[src/rtl/vermibus_arbiter_if.sv]
// rtl/vermibus_arbiter_if.sv - Vermibus requester/completer bus interface
interface Vermibus;
  logic        valid;
  logic        ready;
  logic [31:0] address;
  logic [3:0]  wstrobe;
  logic [31:0] wdata;
  logic [31:0] rdata;
  logic        irq;

  modport m (output valid, address, wstrobe, wdata, input ready, rdata, irq);
  modport s (input valid, address, wstrobe, wdata, output ready, rdata, irq);
endinterface

[src/rtl/vermibus_arbiter.sv]
// rtl/vermibus_arbiter.sv - two-requester Vermibus arbiter with round-robin/fixed priority and wait timeout
module vermibus_arbiter #(
  parameter int ROUND_ROBIN = 1,
  parameter int TIMEOUT     = 255
) (
  input  logic clk,
  input  logic reset,
  Vermibus.s   m0,
  Vermibus.s   m1,
  Vermibus.m   s,
  output logic timeout
);

  localparam int            CW    = (TIMEOUT > 0) ? $clog2(TIMEOUT + 1) : 1;
  localparam logic [CW-1:0] LIMIT = (TIMEOUT > 0) ? CW'(TIMEOUT - 1) : '0;
  localparam bit            TO_EN = (TIMEOUT > 0);

  typedef enum logic [1:0] {IDLE, GRANT0, GRANT1} state_t;

  state_t        state;
  logic [CW-1:0] wait_cnt;
  logic          last;
  logic          gnt0;
  logic          gnt1;
  logic          cur_valid;
  logic          handshake;
  logic          expire;

  assign gnt0      = (state == GRANT0);
  assign gnt1      = (state == GRANT1);
  assign cur_valid = (gnt0 & m0.valid) | (gnt1 & m1.valid);
  assign handshake = cur_valid & s.ready;
  // wait_cnt holds completed stall cycles, so LIMIT marks the TIMEOUT-th stalled cycle
  assign expire    = TO_EN & cur_valid & ~s.ready & (wait_cnt == LIMIT);

  assign s.valid   = cur_valid;
  assign s.address = gnt0 ? m0.address : (gnt1 ? m1.address : '0);
  assign s.wstrobe = gnt0 ? m0.wstrobe : (gnt1 ? m1.wstrobe : '0);
  assign s.wdata   = gnt0 ? m0.wdata   : (gnt1 ? m1.wdata   : '0);

  assign m0.ready  = gnt0 & m0.valid & (s.ready | expire);
  assign m1.ready  = gnt1 & m1.valid & (s.ready | expire);
  assign m0.rdata  = (gnt0 & ~expire) ? s.rdata : '0;
  assign m1.rdata  = (gnt1 & ~expire) ? s.rdata : '0;
  assign m0.irq    = s.irq;
  assign m1.irq    = s.irq;
  assign timeout   = expire;

  always_ff @(posedge clk or negedge reset) begin
    if (!reset) begin
      state    <= IDLE;
      wait_cnt <= '0;
      last     <= 1'b1;
    end else begin
      case (state)
        IDLE: begin
          wait_cnt <= '0;
          if (m0.valid && m1.valid) begin
            state <= (ROUND_ROBIN != 0 && last == 1'b0) ? GRANT1 : GRANT0;
          end else if (m0.valid) begin
            state <= GRANT0;
          end else if (m1.valid) begin
            state <= GRANT1;
          end
        end
        GRANT0, GRANT1: begin
          if (handshake || expire) begin
            state <= IDLE;
            last  <= gnt1;
          end else if (!cur_valid) begin
            state <= IDLE;
          end else if (wait_cnt != '1) begin
            wait_cnt <= wait_cnt + 1'b1;
          end
        end
        default: state <= IDLE;
      endcase
    end
  end

endmodule
[src/flat_wrapper.sv]
// flat-port wrapper written by rule: the top's interface ports become plain ports
module vermibus_arbiter_flat 
#(
  parameter int ROUND_ROBIN = 1,
  parameter int TIMEOUT     = 255
)
  (clk, reset, timeout, m0_valid, m0_address, m0_wstrobe, m0_wdata, m0_ready, m0_rdata, m0_irq, m1_valid, m1_address, m1_wstrobe, m1_wdata, m1_ready, m1_rdata, m1_irq, s_valid, s_address, s_wstrobe, s_wdata, s_ready, s_rdata, s_irq);
  Vermibus m0_i ();
  Vermibus m1_i ();
  Vermibus s_i ();
  input  logic clk;
  input  logic reset;
  output logic timeout;
  input wire logic [$bits(m0_i.valid)-1:0] m0_valid;
  input wire logic [$bits(m0_i.address)-1:0] m0_address;
  input wire logic [$bits(m0_i.wstrobe)-1:0] m0_wstrobe;
  input wire logic [$bits(m0_i.wdata)-1:0] m0_wdata;
  output wire logic [$bits(m0_i.ready)-1:0] m0_ready;
  output wire logic [$bits(m0_i.rdata)-1:0] m0_rdata;
  output wire logic [$bits(m0_i.irq)-1:0] m0_irq;
  input wire logic [$bits(m1_i.valid)-1:0] m1_valid;
  input wire logic [$bits(m1_i.address)-1:0] m1_address;
  input wire logic [$bits(m1_i.wstrobe)-1:0] m1_wstrobe;
  input wire logic [$bits(m1_i.wdata)-1:0] m1_wdata;
  output wire logic [$bits(m1_i.ready)-1:0] m1_ready;
  output wire logic [$bits(m1_i.rdata)-1:0] m1_rdata;
  output wire logic [$bits(m1_i.irq)-1:0] m1_irq;
  output wire logic [$bits(s_i.valid)-1:0] s_valid;
  output wire logic [$bits(s_i.address)-1:0] s_address;
  output wire logic [$bits(s_i.wstrobe)-1:0] s_wstrobe;
  output wire logic [$bits(s_i.wdata)-1:0] s_wdata;
  input wire logic [$bits(s_i.ready)-1:0] s_ready;
  input wire logic [$bits(s_i.rdata)-1:0] s_rdata;
  input wire logic [$bits(s_i.irq)-1:0] s_irq;
  assign m0_i.valid = m0_valid;
  assign m0_i.address = m0_address;
  assign m0_i.wstrobe = m0_wstrobe;
  assign m0_i.wdata = m0_wdata;
  assign m0_ready = m0_i.ready;
  assign m0_rdata = m0_i.rdata;
  assign m0_irq = m0_i.irq;
  assign m1_i.valid = m1_valid;
  assign m1_i.address = m1_address;
  assign m1_i.wstrobe = m1_wstrobe;
  assign m1_i.wdata = m1_wdata;
  assign m1_ready = m1_i.ready;
  assign m1_rdata = m1_i.rdata;
  assign m1_irq = m1_i.irq;
  assign s_valid = s_i.valid;
  assign s_address = s_i.address;
  assign s_wstrobe = s_i.wstrobe;
  assign s_wdata = s_i.wdata;
  assign s_i.ready = s_ready;
  assign s_i.rdata = s_rdata;
  assign s_i.irq = s_irq;
  vermibus_arbiter #(.ROUND_ROBIN(ROUND_ROBIN), .TIMEOUT(TIMEOUT)) u_core (.clk(clk), .reset(reset), .m0(m0_i), .m1(m1_i), .s(s_i), .timeout(timeout));
endmodule
[config.mk]
export PLATFORM = ihp-sg13g2
export DESIGN_NAME = vermibus_arbiter_flat
export DESIGN_NICKNAME = d
export VERILOG_FILES = /design/src/rtl/vermibus_arbiter_if.sv /design/src/rtl/vermibus_arbiter.sv /design/src/flat_wrapper.sv
export SDC_FILE = /design/constraint.sdc
export NUM_CORES = 1
export LEC_CHECK = 0
export ABC_AREA = 1
export ABC_CLOCK_PERIOD_IN_PS = 900
export BUFFER_PORTS_ARGS = -buffer_cell sg13g2_buf_2
export CAP_MARGIN = 20
export CORE_MARGIN = 22
export CORE_UTILIZATION = 32
export CTS_BUF_LIST = sg13g2_buf_8
export CTS_CLUSTER_DIAMETER = 150
export DETAILED_ROUTE_END_ITERATION = 8
export PLACE_DENSITY = 0.8
export SYNTH_ARGS = -nofsm -noshare
export SYNTH_HDL_FRONTEND = slang
export SYNTH_SLANG_ARGS = --single-unit
[constraint.sdc]
create_clock -name clk -period 0.9 [get_ports clk]
set_input_delay 0.045 -clock clk [delete_from_list [all_inputs] [get_ports clk]]
set_output_delay 0.045 -clock clk [all_outputs]
set_load 0.005 [all_outputs]
==> results.cfg, run 1 <==
[critical_path]
timing.critical_path.to_type = output port
crit_chain = nand2_2, nor2_2, nand3_1, o21ai_1, buf_8, buf_8, nor2_1, buf_2
cp_common_cell = buf_8
arrival_ns = 1.14
worstSetupPathType = reg -> out
cp_slowest_stage_delay_ns = 0.20
timing.critical_path.required_ns = 0.85
largest_driver_fanout_on_the_critical_path = 8
crit_slowest_cell = dfrbpq_1
setup.worst_path.start_class = flop

[cts]
tritoncts.num_buffers = 3
cts-root-to-sink-buffers = 2
clkSlewWorstSetupHoldPaths_ns = 0.03
root_buffer = buf_8
h_tree_lvl_count = 1
worstSkewPairLatency_ns = 0.13
clock-sinks = 11
cts_tree = built

[grt]
grt_antenna_before_repair = 0
global_route.overflow_total = 0
grtUsageTotal_pct = 11.44
grt_first_pass_wirelength_mm = 29.13
grt_pass1_vias = 3743
grt_start_max_net_pins = 9

[power_and_ir_drop]
netSwitchingFraction_pct = 38.95
combPwrFrac_pct = 85.3
power.density_cell_area_nw_per_um2 = 995.8
vdd_ir_drop_max_mv = 15.87
p_leak_nw = 274.4
internal_power_w = 0.005177
clock_power_share_pct = 4.5
seq_power_share_pct = 10.1
p_sw_w = 0.003304

[status]
outcome = finished, violations left
violations_in_the_final_reports = negative setup slack

[timing]
worstMarginPinSlew_ns = 0.1814
setup_total_negative_slack_ns = -26.61
maxSlewHeadroom_pct = 92.76
post-route-period-util_pct = 131.3
fmaxAchievable_mhz = 846.4
setup_viol = 147
fin_crit_ns = 1.181
slew_violations = 0
grt_setup_unrepaired = yes
fanout_violations = 0
final.setup_skew_ns = 0.001785
final.setup.worst_slack_ns = -0.2815
timing_hold_violations_final = 0

[final_layout]
area_growth_syn_to_layout_pct = 129.8
fin_util_pct = 74.84
ff_latch_area_um2 = 547.9
design.final.nets = 997
layout.cell_area.non_filler_um2 = 8517
multi_input_comb_area_um2 = 2629
drive_above_1_share_pct = 59.37
fill_cells = 546
instances_no_fill = 822
antenna_cells_inserted = 0

[yosys]
area_of_the_mapped_netlist_um2 = 3707
yosysSeqAreaShare_pct = 14.54
synthFlopType = dfrbpq_1
number_of_instances_in_the_synthesized_netlist = 436
post_synth_num_cell_types = 16
yosys_warnings = 1
synthMostInstantiatedCell = inv_1
postSynthRegisterBits = 11
netlist.top_cell.by_area = nand2_1
leading_cell_types_by_total_area_after_synthesis = nand2_1 21%, o21ai_1 18%, inv_1 16%, nor2_1 16%, dfrbpq_1 15%
synth_fp_nets = 610
synthTopCellsByCount = 112 x inv_1, 109 x nand2_1, 82 x nor2_1
synth.top_cell.area_share_pct = 21.34
synth_area_per_cell_um2 = 8.502

[route]
finalWirelength_mm = 20.96
dr_wl_metal4_um = 886
route.detailed.vias_per_inst = 4.888
route.detailed.drc = 0
detailroute.via_count = 4018
maxUsedRoutingLayer = Metal4
ant_nets = 0
post_drt_wl_per_cell_um = 25.50
metal3_wirelength_mm = 8.021
metal2_length_mm = 12.06
detailedRoute.firstPassIterationCount = 4
drtIter0Drc = 216

[floorplan]
pin_count = 312
dieWidth_um = 151.6
design.core.area_um2 = 11380
die_h_um = 151.6
floorplan.tapcells = 0
std_cell_rows = 28
design.die.area_um2 = 22990
initial_core_utilization_pct = 32.57

[min_path]
holdCritPathClass = in -> out

[place]
dp_cells = 794
routabilityCongestion = 0.6435
place.detailed.hpwl_mm = 17.34
post-place-ws_ns = -0.1834
port_buffers = 308
placedInstanceArea_um2 = 6906

[flow_run]
max_cap_viol_count = 0
-- metal layers --
layer	track usage (%)	up-vias
Metal1	-	2049
Metal2	32.03	1815
Metal5	0	-
Metal3	15.53	154
Metal4	0.3366	0
-- cell type report --
type | instances | area share, %
clock buffer | 3 | 0.8308
clock inverter | 1 | 0.06391
inverter | 115 | 7.456
multi-input combinational | 284 | 30.87
sequential | 11 | 6.434
timing repair buffer | 408 | 54.35
-- cell families after synthesis --
| group | count (synthesis) | share of synthesized area [%] |
|---|---|---|
| and+or+nand+nor | 206 | 41.26 |
| buffers and inverters | 141 | 25.11 |
| AOI/OAI and AO/OA | 78 | 19.09 |
| DFF | 11 | 14.54 |
-- stage by stage --
step / hold slack (ns) / power [W]
CTS: 0.09003 / 0.007856
finish: 0.09003 / 0.008481
global placement: 0.09003 / 0.005365
global route: 0.09014 / 0.008978
floorplan: 0.1420 / 0.002885
detailed placement: 0.09003 / 0.005475
-- timing repair --
action / CTS / global route
pin swaps: 17 / 18
hold buffers: 0 / 0
hold endpoints to repair: 0 / 0
gates cloned: 0 / 0
gates resized for setup: 160 / 53
setup buffers: 13 / 13
endpoints found under the setup margin: 146 / 147
-- worst max-delay path, delay by kind of cell (launching register included) --
family | cells | cell delay [ns]
and+or+nand+nor | 4 | 0.31
AOI/OAI and AO/OA | 1 | 0.19
buffers and inverters | 3 | 0.31
DFF | 1 | 0.20
-- sequential cells by signal (all words and copies together) (netlist names) --
name / count
u_core.wait_cnt: 8
u_core.state: 2
u_core.last: 1
-- cells in the final DEF (no fill, tap or decap) --
cell / instances
nor2_2: 26
nor3_1: 5
dfrbpq_2: 5
buf_4: 4
nand3_1: 4
nor2_1: 58
o21ai_1: 74
buf_16: 17
a21oi_2: 2
nor3_2: 1
buf_2: 321
nand2_1: 30
dfrbpq_1: 6
nor2b_1: 1
buf_8: 28
a21oi_1: 2
inv_2: 2
nand2_2: 81
inv_4: 1
buf_1: 41
inv_1: 113
-- worst paths after layout --
kind	startpoint	to	slack [ns]	depth (start not counted)
worst max-delay path	u_core.wait_cnt[2]$_DFFE_PN0P_	m1_rdata[20]	-0.28	8
worst min-delay path	s_irq	m1_irq	0.09	0
worst max register to register	u_core.wait_cnt[2]$_DFFE_PN0P_	u_core.wait_cnt[5]$_DFFE_PN0P_	-0.26	11
worst min register to register	u_core.last$_DFFE_PN1P_	u_core.last$_DFFE_PN1P_	0.30	2
max in group asynchronous	reset	u_core.wait_cnt[4]$_DFFE_PN0P_	0.50	2
min in group asynchronous	reset	u_core.wait_cnt[1]$_DFFE_PN0P_	0.15	1
-- power by group through the flow --
stage | sequential, W | combinational [W] | clock (W)
after detailed placement | 0.000856 | 0.00462 | 0
after floorplan | 0.000860 | 0.00202 | 0
after global placement | 0.000852 | 0.00451 | 0
after CTS | 0.000851 | 0.00662 | 0.000386
final | 0.000860 | 0.00724 | 0.000384
after global routing | 0.000867 | 0.00771 | 0.000405
No activity file was read; power rests on OpenSTA's default activity.
==> inputs of run 2 (changes only) <==
==> constraint.sdc (replaced) <==
create_clock -name clk -period 0.9 [get_ports clk]
set_input_delay 0.09 -clock clk [delete_from_list [all_inputs] [get_ports clk]]
set_output_delay 0.09 -clock clk [all_outputs]
set_load 0.005 [all_outputs]
==> results.cfg, run 2 (same netlist as run 1, synthesis figures left out) <==
[timing]
grt_setup_unrepaired = yes
timing_hold_violations_final = 0
slew_violations = 0
fin_crit_ns = 1.227
hold_ws_ns = 0.1589
final.setup_skew_ns = 0.003499
worstMarginPinSlew_ns = 0.2020
final.setup.worst_slack_ns = -0.3274
setup_viol = 147
fanout_violations = 0
fmaxAchievable_mhz = 814.7
maxSlewHeadroom_pct = 91.94
post-route-period-util_pct = 136.4

[final_layout]
highest_count_cells_in_the_layout_ignoring_fill_and_taps = 316 x buf_2, 112 x inv_1, 94 x nand2_2
max_ffs_per_register = 8
ff_latch_area_um2 = 553.4
fill_cells = 498
multi_input_comb_area_um2 = 2878
mostFrequentLayoutCell = buf_2
top_register = u_core.wait_cnt
antenna_cells_inserted = 0
drive_above_1_share_pct = 67.27
biggestRegsByFlops = u_core.wait_cnt x8, u_core.state x2, u_core.last x1
area_growth_syn_to_layout_pct = 139.3
design.final.nets = 997

[place]
routabilityCongestion = 0.6431
place.detailed.hpwl_mm = 17.77
port_buffers = 308
post-place-ws_ns = -0.1936

[route]
post_drt_wl_per_cell_um = 27.48
dr_wl_metal4_mm = 1.044
route.detailed.drc = 0
metal2_length_mm = 12.76
detailedRoute.firstPassIterationCount = 4
finalWirelength_mm = 22.59
ant_nets = 0
metal3_wirelength_mm = 8.788
detailroute.via_count = 4138
route.detailed.vias_per_inst = 5.034
drtIter0Drc = 289

[grt]
grt_antenna_before_repair = 0
global_route.overflow_total = 0
grtUsageTotal_pct = 12.44
grt_pass1_vias = 3866
grt_first_pass_wirelength_mm = 31.45
grt_start_max_net_pins = 9

[status]
violations_in_the_final_reports = negative setup slack
outcome = finished, violations left

[critical_path]
timing.critical_path.to_type = output port
worstSetupPathType = reg -> out
largest_driver_fanout_on_the_critical_path = 8
crit_chain = inv_4, nor2_2, nand2_2, o21ai_1, inv_2, o21ai_1, buf_8, buf_16, nor2_2, buf_2
cp_slowest_stage_delay_ns = 0.20
crit_slowest_cell = dfrbpq_2
reg2reg_setup_slack_ns = -0.26
timing.critical_path.required_ns = 0.81
setup.worst_path.start_class = flop
arrival_ns = 1.14

[flow_run]
max_cap_viol_count = 0

[floorplan]
pin_count = 312
design.core.area_um2 = 11380
dieWidth_um = 151.6
design.die.area_um2 = 22990
std_cell_rows = 28
floorplan.tapcells = 0
die_h_um = 151.6
initial_core_utilization_pct = 32.57

[cts]
clkSlewWorstSetupHoldPaths_ns = 0.03
cts-root-to-sink-buffers = 2
clock-sinks = 11
root_buffer = buf_8
worstSkewPairLatency_ns = 0.13
cts_tree = built
tritoncts.num_buffers = 3
h_tree_lvl_count = 1

[min_path]
holdCritPathClass = in -> async

[power_and_ir_drop]
p_leak_nw = 264.4
power.density_cell_area_nw_per_um2 = 1008
total_power_w = 0.008936
vdd_ir_drop_max_mv = 22.87
[run 2: worst paths after layout]
kind                                        startpoint                              to  cells past startpoint
setup / recovery           u_core.state[0]$_DFFE_PN0P_                    m1_rdata[23]                     10
hold / removal                                   reset  u_core.wait_cnt[2]$_DFFE_PN0P_                      1
setup reg to reg           u_core.state[0]$_DFFE_PN0P_  u_core.wait_cnt[1]$_DFFE_PN0P_                     10
hold reg to reg                u_core.last$_DFFE_PN1P_         u_core.last$_DFFE_PN1P_                      2
max in group asynchronous                        reset  u_core.wait_cnt[0]$_DFFE_PN0P_                      2
min in group clk                                 s_irq                          m1_irq                      0
[run 2: report_power, final]
part	total [W]	internal, W	switching (W)
clock network	0.000380	0.000249	0.000131
registers	0.000867	0.000816	0.0000512
logic	0.00769	0.00429	0.00340
[run 2: what timing repair did]
action / CTS / global route
pin swaps: 15 / 17
setup buffers: 28 / 11
setup endpoints to repair: 146 / 147
hold buffers: 0 / 0
resized for setup: 215 / 72
[run 2: metal layers]
metal	vias up	global-route usage (%)	part of all wire (%)
Metal5	-	0	0
Metal4	0	0.09899	4.6
Metal3	163	16.83	39
Metal2	1920	35.14	56
Metal1	2055	-	-
[run 2: metrics by stage]
step | instance area [um^2] | TNS (ns) | util, % | std cells
after global placement | 6857 | -12.65 | 60.25 | 792
final | 8869 | -35.60 | 77.93 | 822
after CTS | 8495 | -34.68 | 74.65 | 820
after floorplan | 3720 | -10.01 | - | 436
after detailed placement | 6857 | -16.46 | 60.25 | 792
after global routing | 8869 | -46.80 | 77.93 | 822
[run 2: critical path: cells and delay by family (launching register included)]
kind / cells / cell delay, ns
DFF: 1 / 0.20
and+or+nand+nor: 3 / 0.16
AOI/OAI and AO/OA: 2 / 0.23
buffers and inverters: 5 / 0.43
[run 2: final cells by class]
cell class                      count  share of cell area (%)
Inverter                          115                   7.181
Clock buffer                        3                  0.7979
Sequential cell                    11                   6.240
Clock inverter                      1                 0.06137
Timing Repair Buffer              408                   53.27
Multi-Input combinational cell    284                   32.45
